--- src/rtl/fetch_sequencer.sv ---
// fetch_sequencer: fetch FSM, stall/F_valid generation, next-PC selection
// with a one-entry pending-redirect buffer for redirects that arrive while imem is not ready.
module fetch_sequencer #(
    parameter logic [31:0] RESET_PC = 32'h0000_3000
) (
    input  logic        clk,
    input  logic        reset,
    input  logic [31:0] PC,
    input  logic        im_ready,
    input  logic        hazard_stall,
    input  logic        redir_valid,
    input  logic [31:0] redir_target,
    input  logic        halt_req,
    input  logic        resume,
    output logic [31:0] next_PC,
    output logic        stall,
    output logic        F_valid,
    output logic [15:0] fetch_count,
    output logic [1:0]  state
);
    typedef enum logic [1:0] {BOOT, RUN, WAIT, HALT} state_t;
    state_t      cur, nxt;
    logic        pend_valid, pend_valid_nxt;
    logic [31:0] pend_target, pend_target_nxt;
    logic        active;
    assign active = (cur == RUN) || (cur == WAIT);
    assign state  = cur;
    always_comb begin
        nxt = cur == BOOT ? RUN :
              active ? (halt_req ? HALT : im_ready ? RUN : WAIT) :
              (resume && !halt_req) ? RUN : HALT;
        stall   = !reset || cur == HALT || (cur != BOOT && (hazard_stall || !im_ready));
        next_PC = (!reset || cur == BOOT) ? RESET_PC :
                  stall ? PC :
                  redir_valid ? redir_target :
                  pend_valid ? pend_target : PC + 32'd4;
        F_valid = reset && active && im_ready && !hazard_stall;
        pend_valid_nxt  = pend_valid;
        pend_target_nxt = pend_target;
        // D re-presents a redirect it holds under hazard_stall, so only imem stalls are buffered
        if (active && halt_req)
            pend_valid_nxt = 1'b0;
        else if (active && redir_valid && !im_ready && !hazard_stall) begin
            pend_valid_nxt  = 1'b1;
            pend_target_nxt = redir_target;
        end else if (!stall)
            pend_valid_nxt = 1'b0;
    end
    always_ff @(posedge clk or negedge reset) begin
        if (!reset) begin
            cur         <= BOOT;
            pend_valid  <= 1'b0;
            pend_target <= '0;
            fetch_count <= '0;
        end else begin
            cur         <= nxt;
            pend_valid  <= pend_valid_nxt;
            pend_target <= pend_target_nxt;
            if (active && !stall)
                fetch_count <= fetch_count + 16'd1;
        end
    end
endmodule

--- config.mk ---
export PLATFORM = asap7
export DESIGN_NAME = fetch_sequencer
export DESIGN_NICKNAME = d
export VERILOG_FILES = /design/src/rtl/fetch_sequencer.sv
export SDC_FILE = /design/constraint.sdc
export NUM_CORES = 1
export LEC_CHECK = 0
export ABC_AREA = 1
export BUFFER_PORTS_ARGS = -buffer_cell BUFx2_ASAP7_75t_R
export CAP_MARGIN = 0
export CORE_ASPECT_RATIO = 1.5
export CORE_MARGIN = 3
export CORE_UTILIZATION = 49
export CORNER = BC
export CTS_CLUSTER_SIZE = 10
export DETAILED_ROUTE_END_ITERATION = 8
export GPL_TIMING_DRIVEN = 0
export HOLD_SLACK_MARGIN = 8.0
export PLACE_DENSITY = 0.85
export SLEW_MARGIN = 20
export SYNTH_ARGS = -nofsm -noshare
export SYNTH_HDL_FRONTEND = slang
export SYNTH_SLANG_ARGS = --single-unit
--- constraint.sdc ---
# times in ps, capacitances in fF
create_clock -name clk -period 270 [get_ports clk]
set_input_delay 54 -clock clk [delete_from_list [all_inputs] [get_ports clk]]
set_output_delay 54 -clock clk [all_outputs]
set_load 1 [all_outputs]
# Word level (Yosys, flattened, before mapping)
# Cells that the tools add are included.
op_classes:
  add_sub_neg: 2
  eq_ne: 4
  muxes: 12
  n_bitwise: 1
  reduce_logical: 23
op_table:
  columns: ["cell", "count"]
  rows:
  - ["$mux W32", 4]
  - ["$add A32 B3 Y32 const B", 1]
  - ["$add A16 B1 Y16 const B", 1]
  - ["$logic_and A1 B1 Y1", 10]
  - ["$mux W2", 5]
  - ["$logic_not A1 Y1", 5]
  - ["$logic_or A1 B1 Y1", 5]
  - ["$eq A2 B2 Y1 const B", 2]
  - ["$mux W1", 3]
  - ["$ne A3 B1 Y1 const B", 1]
  - ["$eq A2 B1 Y1 const B", 1]
  - ["$logic_not A2 Y1", 1]
  - ["$reduce_and A2 Y1", 1]
  - ["$reduce_bool A2 Y1", 1]
  - ["$not A1 Y1", 1]
totals:
  reg_bits: 51
  output_inout_bits: 52
  wordCells: 46

# Depth between registers and ports, before layout
# Gate-level depths: netlist (run 1).
depth:
  depth_word: 7
  mapped_depth: 10

# Worst setup path after synthesis (run 1)
# Ideal clock, no wire load.
synth_path:
  kind: "input to output"
  startpoint: "input PC[17]"
  endpoint: "output next_PC[18]"
  arrival_time_ps: 180.8
  required_ps: 216.0
  slack_ps: 35.2
  stages: 8
  cell_sequence: "BUFx3 > NAND2x1 > NOR2x1 > NAND2x1 > NOR2x2 > XOR2x2 > AOI21x1 > OA21x2"
synth_via:
  elab_chain_len: 5
synth_rtl:
  columns: ["item", "line", "text"]
  rows:
  - ["from (decl)", "8", "input logic [31:0] PC,"]
  - ["$add A32 B3 Y32", "36", "pend_valid ? pend_target : PC + 32'd4;"]
  - ["$mux W32", "36", null]
  - ["$mux W32", "35", "redir_valid ? redir_target :"]
  - ["$mux W32", "34", "stall ? PC :"]
  - ["$mux W32", "33", "next_PC = (!reset || cur == BOOT) ? RESET_PC :"]
  - ["to (decl)", "15", "output logic [31:0] next_PC,"]
# Every way passes these cells.

# Worst setup path after layout (run 1)
layout_path:
  startpoint: "register cur[1] (netlist: state[1])"
  endpoint: "output next_PC[19]"
layout_via:
  elab_chain_len: 5
  word_cells_on_any_way: 9
layout_rtl:
  columns: ["item", "line", "text"]
  rows:
  - ["from (decl)", "22", "state_t cur, nxt;"]
  - ["from (signal assigned)", "56", "cur <= nxt;"]
  - ["$eq A2 B2 Y1 / $reduce_bool A2 Y1 (equally long branches)", "32", "stall = !reset || cur == HALT || (cur != BOOT && (hazard_stall || !im_ready));"]
  - ["$logic_or A1 B1 Y1 / $logic_and A1 B1 Y1 (equally long branches)", "32", null]
  - ["$logic_or A1 B1 Y1", "32", null]
  - ["$mux W32", "34", null]
  - ["$mux W32 (*)", "33", null]
# Mark *: on every way between the ends. The rest lies on a longest branch, timed or not.

==> flow_summary_export.csv, run 1 <==
group,metric,value,unit
outcome,status,"finished with violations",
die,start_util,50.3,%
clock_tree,htreeDepth,2,
route,vias_per_cell,6.55,
clock_tree,clock_sinks,51,
worst_hold_path,worst_hold_path_type,"in2async",
sta,setup_viol,32,
synthesis,synth_most_common_cell,"INVx1",
synthesis,synth_ff_type,"DFFASRHQNx1",
setup_path,worstPathRequired,216,ps
sta,grt_setup_unrepaired,"true",
synthesis,yosysWarnings,1,
synthesis,syn_avg_cell_area,0.116,um2
placement,dp_hpwl,1690,um
synthesis,ys_seq_area_share,26.7,%
clock_tree,clockBufferDepth,2,
setup_path,start_kind,"flop",
synthesis,synth.distinct_cells,35,
layout,seq_area,19.3,um2
placement,place_ws,-74.4,ps
setup_path,crit_path_end_kind,"primary output",
clock_tree,cts_tree,"done",
sta,max_slew_margin,62.4,%
placement,place_congestion,0.570,
die,dieWidth,15.9,um
die,dieHeight,20.9,um
route,routed_wl,2080,um
layout,nets,895,
setup_path,rr_worst_depth,11,
setup_path,crit_fanout,8,
sta,hold_viol_final,0,
power_and_ir_drop,peakVddDrop,4.93,mV
power_and_ir_drop,p_leak,52.1,nW
sta,worst_pin_slew,120,ps
layout,multi_input_area,46.4,um2
power_and_ir_drop,power_density,12800,nW/um2
layout,post_route_cells_drive_above_1_share,37.5,%
synthesis,syn_inst,625,
route,drc,0,
sta,tns,-617,ps
route,drt_pre_antenna_iters,4,
sta,setup_slack,-22.3,ps
route,final_antenna_net_count,0,
placement,place_area,86.5,um2
setup_path,path_class,"reg2out",
sta,finalCritPeriodShare,108,%
clock_tree,insertion_delay,45,ps
layout,diodes,0,
die,core-area,144,um2
grt,gr-usage-all-layers,7.27,%
grt,grt_pass1_wl,3020,um
setup_path,rr_startpoint,"state[1]",
grt,grt_max_degree,54,
power_and_ir_drop,power.total,1.16,mW
synthesis,yosys_register_bits,51,
clock_tree,clk_pin_slew,24,ps
sta,clock_skew,3.49,ps
die,ioPinCount,123,
synthesis,ys_top_cells_by_area,"DFFASRHQNx1, NAND2x1, OA21x2",
setup_path,r2r-end,"fetch_count[11]",
route,drt_iter0_drc,128,
layout,fin_area,90.6,um2
route,num_vias,6100,
setup_path,crit_arrival,238,ps
synthesis,async_flop_share,100,%
synthesis,synth_area_leader_cell,"DFFASRHQNx1",
flow_run,cap_viol_max_count,0,
placement,portBuffers,120,
clock_tree,cts_buffers,5,
clock_tree,cts.hold.buffers_added,0,
layout,syn2layout_area_growth,25.1,%
grt,grt_pass1_vias,5672,
setup_path,rrSetupSlack,32,ps
sta,maxSlewViolCount,0,
die,die-area,333,um2
synthesis,synth.cell_area,72.4,um2
sta,min_period,292,ps
die,row_count,54,
sta,max_freq,3.42,GHz
synthesis,synthTopCellsByCount,"INVx1, NAND2x1, AO21x1, OA21x2, NOR2x1",
grt,grt-ovfl-total,0,
clock_tree,cts-root-buf,"BUFx4",
layout,fill_cells,801,
outcome,violations,"negative setup slack",
synthesis,synth_top_area_share,26.7,%
route,wl_per_cell,2.23,um
state kept, by name (all words and copies together) (netlist names):
register	cells
pend_valid	1
fetch_count	16
pend_target	32
state	2
through the flow:
stage                     hold slack (ps)  cells  utilization, %
final                                12.2    932            62.9
after global routing                 14.7    932            62.9
after CTS                            16.1    919            61.8
after detailed placement             44.2    903            60.0
after global placement               44.0    903            60.0
after floorplan                      37.1    675               -
area by class of cell:
cell class	instances	share of cell area, %
Clock inverter	1	0.0805
Inverter	97	4.78
Tap cell	108	3.48
Tie cell	51	2.46
Clock buffer	6	0.644
Timing Repair Buffer	143	13.1
Sequential cell	51	21.3
Multi-Input combinational cell	447	51.2
Buffer	28	2.88
timing repair:
item / in CTS / in global routing
gates cloned: 0 / 2
setup endpoints to repair: 34 / 34
setup buffers: 9 / 14
resized for setup: 46 / 20
pin swaps: 6 / 4
kinds of logic after synthesis:
| kind of cell | synth area share [%] |
|---|---|
| buffers and inverters | 9.32 |
| and+or+nand+nor | 27.2 |
| DFF | 26.7 |
| other | 0.0604 |
| xor gates and xnor gates | 6.02 |
| AOI/OAI and AO/OA | 30.7 |
layer usage:
metal  global-route usage, %  wire [um]  up-vias
M1                         -          -     2340
M5                      4.24        199        2
M4                      3.65        262       98
M2                      12.4        590     3249
M7                         0          0        -
M3                      15.2       1030      411
M6                         0          0        0
cell usage in the layout (no fill, tap or decap), drive strengths merged, types with 2 or more instances in the layout:
cell,instances
AND2,17
AND3,7
AND4,2
AO21,71
AOI21,31
AOI22,3
BUF,177
DFFASRHQN,51
INV,98
NAND2,92
NAND3,8
NOR2,72
NOR3,3
OA21,65
OA211,2
OAI21,39
OR3,2
TIEHI,51
XOR2,27
critical path, cell delays in order, from the launching register on:
cell and delay [ps]:
DFFASRHQNx1 53, NOR2x1 15, INVx2 9, AND3x4 21, OAI21x1 18, INVx3 16
BUFx6f 17, OA21x2 17, AOI21x1 9, BUFx3 15
report_power, final:
part / total, mW / switching, mW / internal [mW]
sequential: 0.465 / 0.0757 / 0.390
clock: 0.144 / 0.0924 / 0.0517
combinational: 0.550 / 0.266 / 0.285
how the worst max path moves through the flow:
stage | startpoint | endpoint | slack (ps) | cells after the start
floorplan | PC[17] | next_PC[18] | 35 | 8
global placement | reset | next_PC[30] | -74 | 7
detailed placement | reset | next_PC[30] | -74 | 7
CTS | state[1] | next_PC[14] | -22 | 8
global route | state[1] | next_PC[14] | -29 | 8
finish | state[1] | next_PC[19] | -22 | 9
Power figures use the tool's default switching activity.
==> run 2, diff against run 1 <==
--- a/config.mk
+++ b/config.mk
@@ -5,7 +5,6 @@
 export SDC_FILE = /design/constraint.sdc
 export NUM_CORES = 1
 export LEC_CHECK = 0
-export ABC_AREA = 1
 export BUFFER_PORTS_ARGS = -buffer_cell BUFx2_ASAP7_75t_R
 export CAP_MARGIN = 0
 export CORE_ASPECT_RATIO = 1.5
@@ -16,7 +15,7 @@
 export DETAILED_ROUTE_END_ITERATION = 8
 export GPL_TIMING_DRIVEN = 0
 export HOLD_SLACK_MARGIN = 8.0
-export PLACE_DENSITY = 0.85
+export PLACE_DENSITY = 0.86
 export SLEW_MARGIN = 20
 export SYNTH_ARGS = -nofsm -noshare
 export SYNTH_HDL_FRONTEND = slang
==> constraint.sdc (replaced) <==
# times in ps, capacitances in fF
create_clock -name clk -period 300 [get_ports clk]
set_input_delay 60 -clock clk [delete_from_list [all_inputs] [get_ports clk]]
set_output_delay 60 -clock clk [all_outputs]
set_load 1 [all_outputs]
==> flow_summary_export.csv, run 2 <==
group,metric,value,unit
outcome,status,"finished with violations",
outcome,violations,"negative setup slack",
sta,setup_slack,-6.17,ps
route,routed_wl,2030,um
placement,place_area,76.1,um2
sta,setup_viol,5,
grt,busiest_layer,"M3",
route,drt_iter0_drc,172,
clock_tree,clk_pin_slew,25,ps
die,die-area,301,um2
die,core-area,124,um2
power_and_ir_drop,power_density,12700,nW/um2
layout,post_route_cells_drive_above_1_share,42.5,%
route,wl_per_cell,2.58,um
route,m3RoutedLength,976,um
die,row_count,50,
grt,grt_pass1_wl,2940,um
layout,final_cell_mix,"BUFx2, AO21x1, NOR2x1, DFFASRHQNx1, TIEHIx1",
die,dieHeight,19.8,um
clock_tree,insertion_delay,45,ps
placement,portBuffers,118,
grt,use_m4,4.68,%
clock_tree,htreeDepth,2,
setup_path,rr_startpoint,"state[0]",
die,ioPinCount,123,
route,vias_per_cell,7.36,
clock_tree,clockBufferDepth,2,
setup_path,path_class,"in2out",
synthesis,synth_most_common_cell,"AO21x1",
sta,maxSlewViolCount,0,
setup_path,rrSetupSlack,19,ps
synthesis,yosys_register_bits,51,
synthesis,async_flop_share,100,%
sta,max_freq,3.27,GHz
setup_path,crit_fanout,5,
clock_tree,cts-root-buf,"BUFx4",
setup_path,r2r-end,"fetch_count[15]",
synthesis,syn_inst,494,
synthesis,ys_top_cells_by_area,"DFFASRHQNx1, AO21x1, NOR2x1",
synthesis,synth.cell_area,62.4,um2
sta,finalCritPeriodShare,102,%
layout,syn2layout_area_growth,30.0,%
placement,dp_hpwl,1610,um
sta,max_slew_margin,59.4,%
layout,largest_reg_flops,32,
synthesis,yosysWarnings,1,
die,dieWidth,15.2,um
route,num_vias,5804,
grt,grt_pass1_vias,5317,
grt,m2_usage,14.3,%
sta,clock_skew,1.97,ps
sta,worst_pin_slew,130,ps
clock_tree,clock_sinks,51,
grt,grt-ovfl-total,0,
die,start_util,50.3,%
route,drt_pre_antenna_iters,4,
placement,place_congestion,0.638,
worst_hold_path,worst_hold_path_type,"in2async",
flow_run,cap_viol_max_count,0,
layout,fill_cells,651,
power_and_ir_drop,p_leak,45.7,nW
setup_path,crit_arrival,246,ps
clock_tree,cts_tree,"done",
layout,fin_area,81.1,um2
route,route.layer.m2.wl,582,um
power_and_ir_drop,peakVddDrop,4.25,mV
setup_path,worstPathRequired,240,ps
route,drc,0,
grt,m3_usage,15.8,%
synthesis,synth_ff_type,"DFFASRHQNx1",
layout,nets,759,
setup_path,start_kind,"input port",
route,wl_m4,337,um
route,final_antenna_net_count,0,
synthesis,synth_area_leader_cell,"DFFASRHQNx1",
synthesis,synth.distinct_cells,33,
layout,top_register,"pend_target",
grt,grt_max_degree,59,
layout,final_common_cell,"BUFx2",
layout,diodes,0,
sta,hold_viol_final,0,
clock_tree,cts_buffers,5,
synthesis,syn_avg_cell_area,0.126,um2
synthesis,ys_seq_area_share,31.0,%
synthesis,synth_top_area_share,31.0,%
sta,grt_setup_unrepaired,"true",
placement,place_ws,-59.8,ps
grt,gr-usage-all-layers,7.78,%
synthesis,synthTopCellsByCount,"AO21x1, DFFASRHQNx1, NOR2x1, INVx1, BUFx2",
setup_path,rr_worst_depth,8,
setup_path,crit_path_end_kind,"primary output",
sta,min_period,306,ps
[run 2: layout make-up]
class / count / area, um2 / area share [%]
multi-input combinational: 369 / 39.3 / 48.5
sequential: 51 / 19.3 / 23.8
timing repair buffer: 137 / 11.3 / 13.9
buffer: 35 / 3.27 / 4.03
tap: 100 / 2.92 / 3.60
tie: 51 / 2.23 / 2.75
inverter: 38 / 1.71 / 2.10
clock inverter: 3 / 0.539 / 0.665
clock buffer: 5 / 0.510 / 0.629
[run 2: where the power goes]
| group | internal (mW) | switching, mW |
|---|---|---|
| clock network | 0.0499 | 0.0994 |
| logic | 0.242 | 0.208 |
| registers | 0.353 | 0.0735 |
| total | 0.645 | 0.381 |
[run 2: worst max-delay path by stage]
stage                from              end  slack [ps]  depth (start not counted)
CTS                 PC[2]      next_PC[31]          -6                          9
global route        PC[2]      next_PC[31]         -10                          9
detailed placement  reset  fetch_count[15]         -60                          7
floorplan           PC[2]      next_PC[28]           1                          8
finish              PC[2]      next_PC[31]          -6                          9
global placement    reset  fetch_count[15]         -57                          7
[run 2: routing by layer]
layer	part of all wire [%]	up-vias
M1	-	2075
M2	29	3105
M3	48	534
M4	17	88
M5	6.7	2
M6	0	0
M7	0	-
[run 2: worst max-delay path, stage by stage]
cell,delay (ps)
BUFx12f,9
AND5x2,31
BUFx6f,15
AND4x2,30
AND4x1,27
AND3x1,21
XNOR2x2,25
AOI211x1,10
BUFx3,15
[run 2: cell families after synthesis]
group | share of synthesized area (%)
AO/OA/AOI/OAI | 26.4
XOR/XNOR | 8.27
adder cells (fa/ha/maj) | 0.210
buffers and inverters | 6.99
flip-flops | 31.0
other | 0.0701
AND/OR/NAND/NOR | 27.1
[run 2: through the flow]
stage	hold WS (ps)	TNS [ps]	cells	power, mW	utilization (%)
3_3_place_gp	42.1	-1541	762	0.852	61.4
5_1_grt	7.04	-42.2	789	1.06	65.4
6_report	4.78	-22.4	789	1.03	65.4
4_1_cts	14.8	-26.2	780	1.01	64.0
2_1_floorplan	42.3	0	544	0.747	-
3_5_place_dp	42.9	-1579	762	0.861	61.4
[run 2: repair_timing]
| item | in CTS | in global routing |
|---|---|---|
| pin swaps | 8 | 8 |
| gates resized for setup | 42 | 26 |
| setup endpoints to repair | 36 | 28 |
| setup buffers | 10 | 9 |
| gates cloned | 1 | 0 |
| hold buffers | 0 | 0 |
==> run 3, diff against run 2 <==
--- a/config.mk
+++ b/config.mk
@@ -5,17 +5,18 @@
 export SDC_FILE = /design/constraint.sdc
 export NUM_CORES = 1
 export LEC_CHECK = 0
+export ABC_CLOCK_PERIOD_IN_PS = 300
 export BUFFER_PORTS_ARGS = -buffer_cell BUFx2_ASAP7_75t_R
 export CAP_MARGIN = 0
 export CORE_ASPECT_RATIO = 1.5
 export CORE_MARGIN = 3
-export CORE_UTILIZATION = 49
+export CORE_UTILIZATION = 55
 export CORNER = BC
 export CTS_CLUSTER_SIZE = 10
 export DETAILED_ROUTE_END_ITERATION = 8
 export GPL_TIMING_DRIVEN = 0
 export HOLD_SLACK_MARGIN = 8.0
-export PLACE_DENSITY = 0.86
+export PLACE_DENSITY = 0.94
 export SLEW_MARGIN = 20
 export SYNTH_ARGS = -nofsm -noshare
 export SYNTH_HDL_FRONTEND = slang
==> flow_summary_export.csv, run 3 (synthesized netlist as in run 2, its figures left out) <==
group,metric,value,unit
outcome,status,"finished with violations",
outcome,violations,"negative setup slack",
setup_path,crit_path_end_kind,"primary output",
grt,gr-usage-all-layers,8.34,%
route,routed_wl,2040,um
sta,min_period,308,ps
setup_path,cp-endpoint,"next_PC[31]",
setup_path,rrSetupSlack,15,ps
grt,grt_pass1_wl,2960,um
placement,dp_hpwl,1610,um
die,start_util,56.9,%
setup_path,worstPathCellList,"BUFx12f > AND5x2 > BUFx3 > AND4x2 > AND4x1 > AND3x1 > XNOR2x2 > AOI211x1 > BUFx3",
die,die-area,280,um2
setup_path,cp_slowest_cell,"AND5x2",
layout,largest_reg_flops,32,
placement,place_congestion,0.629,
power_and_ir_drop,power.total,1.03,mW
grt,grt-ovfl-total,0,
route,wl_per_cell,2.61,um
setup_path,critPathLaunch,"PC[4]",
clock_tree,clockBufferDepth,2,
clock_tree,insertion_delay,46,ps
sta,max_freq,3.25,GHz
die,dieHeight,19.0,um
route,wl_m4,377,um
route,drt_pre_antenna_iters,4,
route,drc,0,
sta,setup_slack,-8.11,ps
sta,worst_pin_slew,91.2,ps
placement,placed_cells,756,
power_and_ir_drop,power_density,12700,nW/um2
clock_tree,cts_tree,"done",
setup_path,r2r-end,"fetch_count[15]",
clock_tree,cts_buffers,5,
setup_path,rr_startpoint,"state[1]",
setup_path,crit_arrival,248,ps
route,route.layer.m2.wl,550,um
die,ioPinCount,123,
layout,post_route_cells_drive_above_1_share,42.1,%
placement,portBuffers,118,
setup_path,path_class,"in2out",
sta,max_slew_margin,71.5,%
route,final_antenna_net_count,0,
layout,diodes,0,
setup_path,worstPathRequired,240,ps
setup_path,critical_path.top_delay_family,"simple AND/OR/NAND/NOR gates",
worst_hold_path,worst_hold_path_type,"in2async",
setup_path,critPathMaxStageDelay,32,ps
route,drt_iter0_drc,197,
power_and_ir_drop,p_leak,45.4,nW
sta,maxSlewViolCount,0,
layout,top_register,"pend_target",
flow_run,cap_viol_max_count,0,
route,m3RoutedLength,967,um
layout,nets,757,
sta,setup_viol,9,
clock_tree,clock_sinks,51,
clock_tree,cts-root-buf,"BUFx4",
setup_path,crit_fanout,3,
layout,final_common_cell,"BUFx2",
die,core-area,110,um2
placement,place_ws,-59.5,ps
sta,grt_setup_unrepaired,"true",
power_and_ir_drop,peakVddDrop,3.65,mV
grt,grt_pass1_vias,5361,
setup_path,path_common_cell,"BUFx3",
die,row_count,47,
clock_tree,clk_pin_slew,25,ps
clock_tree,cts.hold.buffers_added,0,
setup_path,cp.depth,9,
layout,syn2layout_area_growth,29.6,%
setup_path,start_kind,"input port",
setup_path,rr_worst_depth,8,
route,vias_per_cell,7.44,
clock_tree,htreeDepth,2,
grt,grt_max_degree,59,
sta,finalCritPeriodShare,103,%
setup_path,crit_buf_inv,3,
route,num_vias,5813,
layout,final_cells,781,
layout,final_cell_mix,"BUFx2, AO21x1, NOR2x1, DFFASRHQNx1, TIEHIx1",
sta,clock_skew,3.18,ps
sta,hold_viol_final,0,
die,dieWidth,14.7,um
[run 3: how the worst min path moves through the flow]
stage                         start               to  depth (start not counted)
finish                        reset   pend_target[4]                          1
global route                  reset   pend_target[5]                          1
CTS                           reset   pend_target[5]                          1
global placement    fetch_count[15]  fetch_count[15]                          2
detailed placement  fetch_count[15]  fetch_count[15]                          2
floorplan           fetch_count[15]  fetch_count[15]                          2
[run 3: area by class of cell]
type / count / area (um2)
Multi-Input combinational cell: 369 / 39.2
Fill cell: 534 / 28.8
Sequential cell: 51 / 19.3
Timing Repair Buffer: 136 / 11.2
Buffer: 34 / 3.13
Tap cell: 94 / 2.74
Tie cell: 51 / 2.23
Inverter: 38 / 1.71
Clock inverter: 3 / 0.773
Clock buffer: 5 / 0.510
[run 3: power breakdown]
group	internal [mW]	switching, mW
clock network	0.0512	0.102
logic	0.240	0.209
registers	0.353	0.0734
total	0.645	0.384
[run 3: per-stage QoR]
step,hold WS [ps],utilization (%),cell area (um2),TNS (ps)
2_1_floorplan,42.3,-,64.6,0
3_3_place_gp,42.1,69.3,76.0,-1503
3_5_place_dp,43.5,69.3,76.0,-1534
4_1_cts,22.8,72.6,79.6,-23.5
5_1_grt,12.0,73.8,80.9,-75.0
6_report,12.7,73.8,80.9,-38.4
[run 3: what timing repair did]
action                     in CTS  in global routing
setup buffers                  10                  7
gates resized for setup        44                 20
setup endpoints to repair      36                 28
gates cloned                    1                  0
pin swaps                      14                 11
[run 3: worst reg2reg max path, stage by stage (launching register included)]
cell and delay, ps:
DFFASRHQNx1 45, BUFx6f 17, BUFx3 16, XNOR2x1 21, OR5x1 46, OR5x1 49
OR5x1 44, OR3x1 27, XNOR2x1 10
[run 3: per-layer routing]
layer | GRT usage, % | part of all wire [%]
M7 | 0 | 0
M6 | 0 | 0
M5 | 3.28 | 7.1
M4 | 5.16 | 18
M3 | 17.0 | 47
M2 | 15.3 | 27
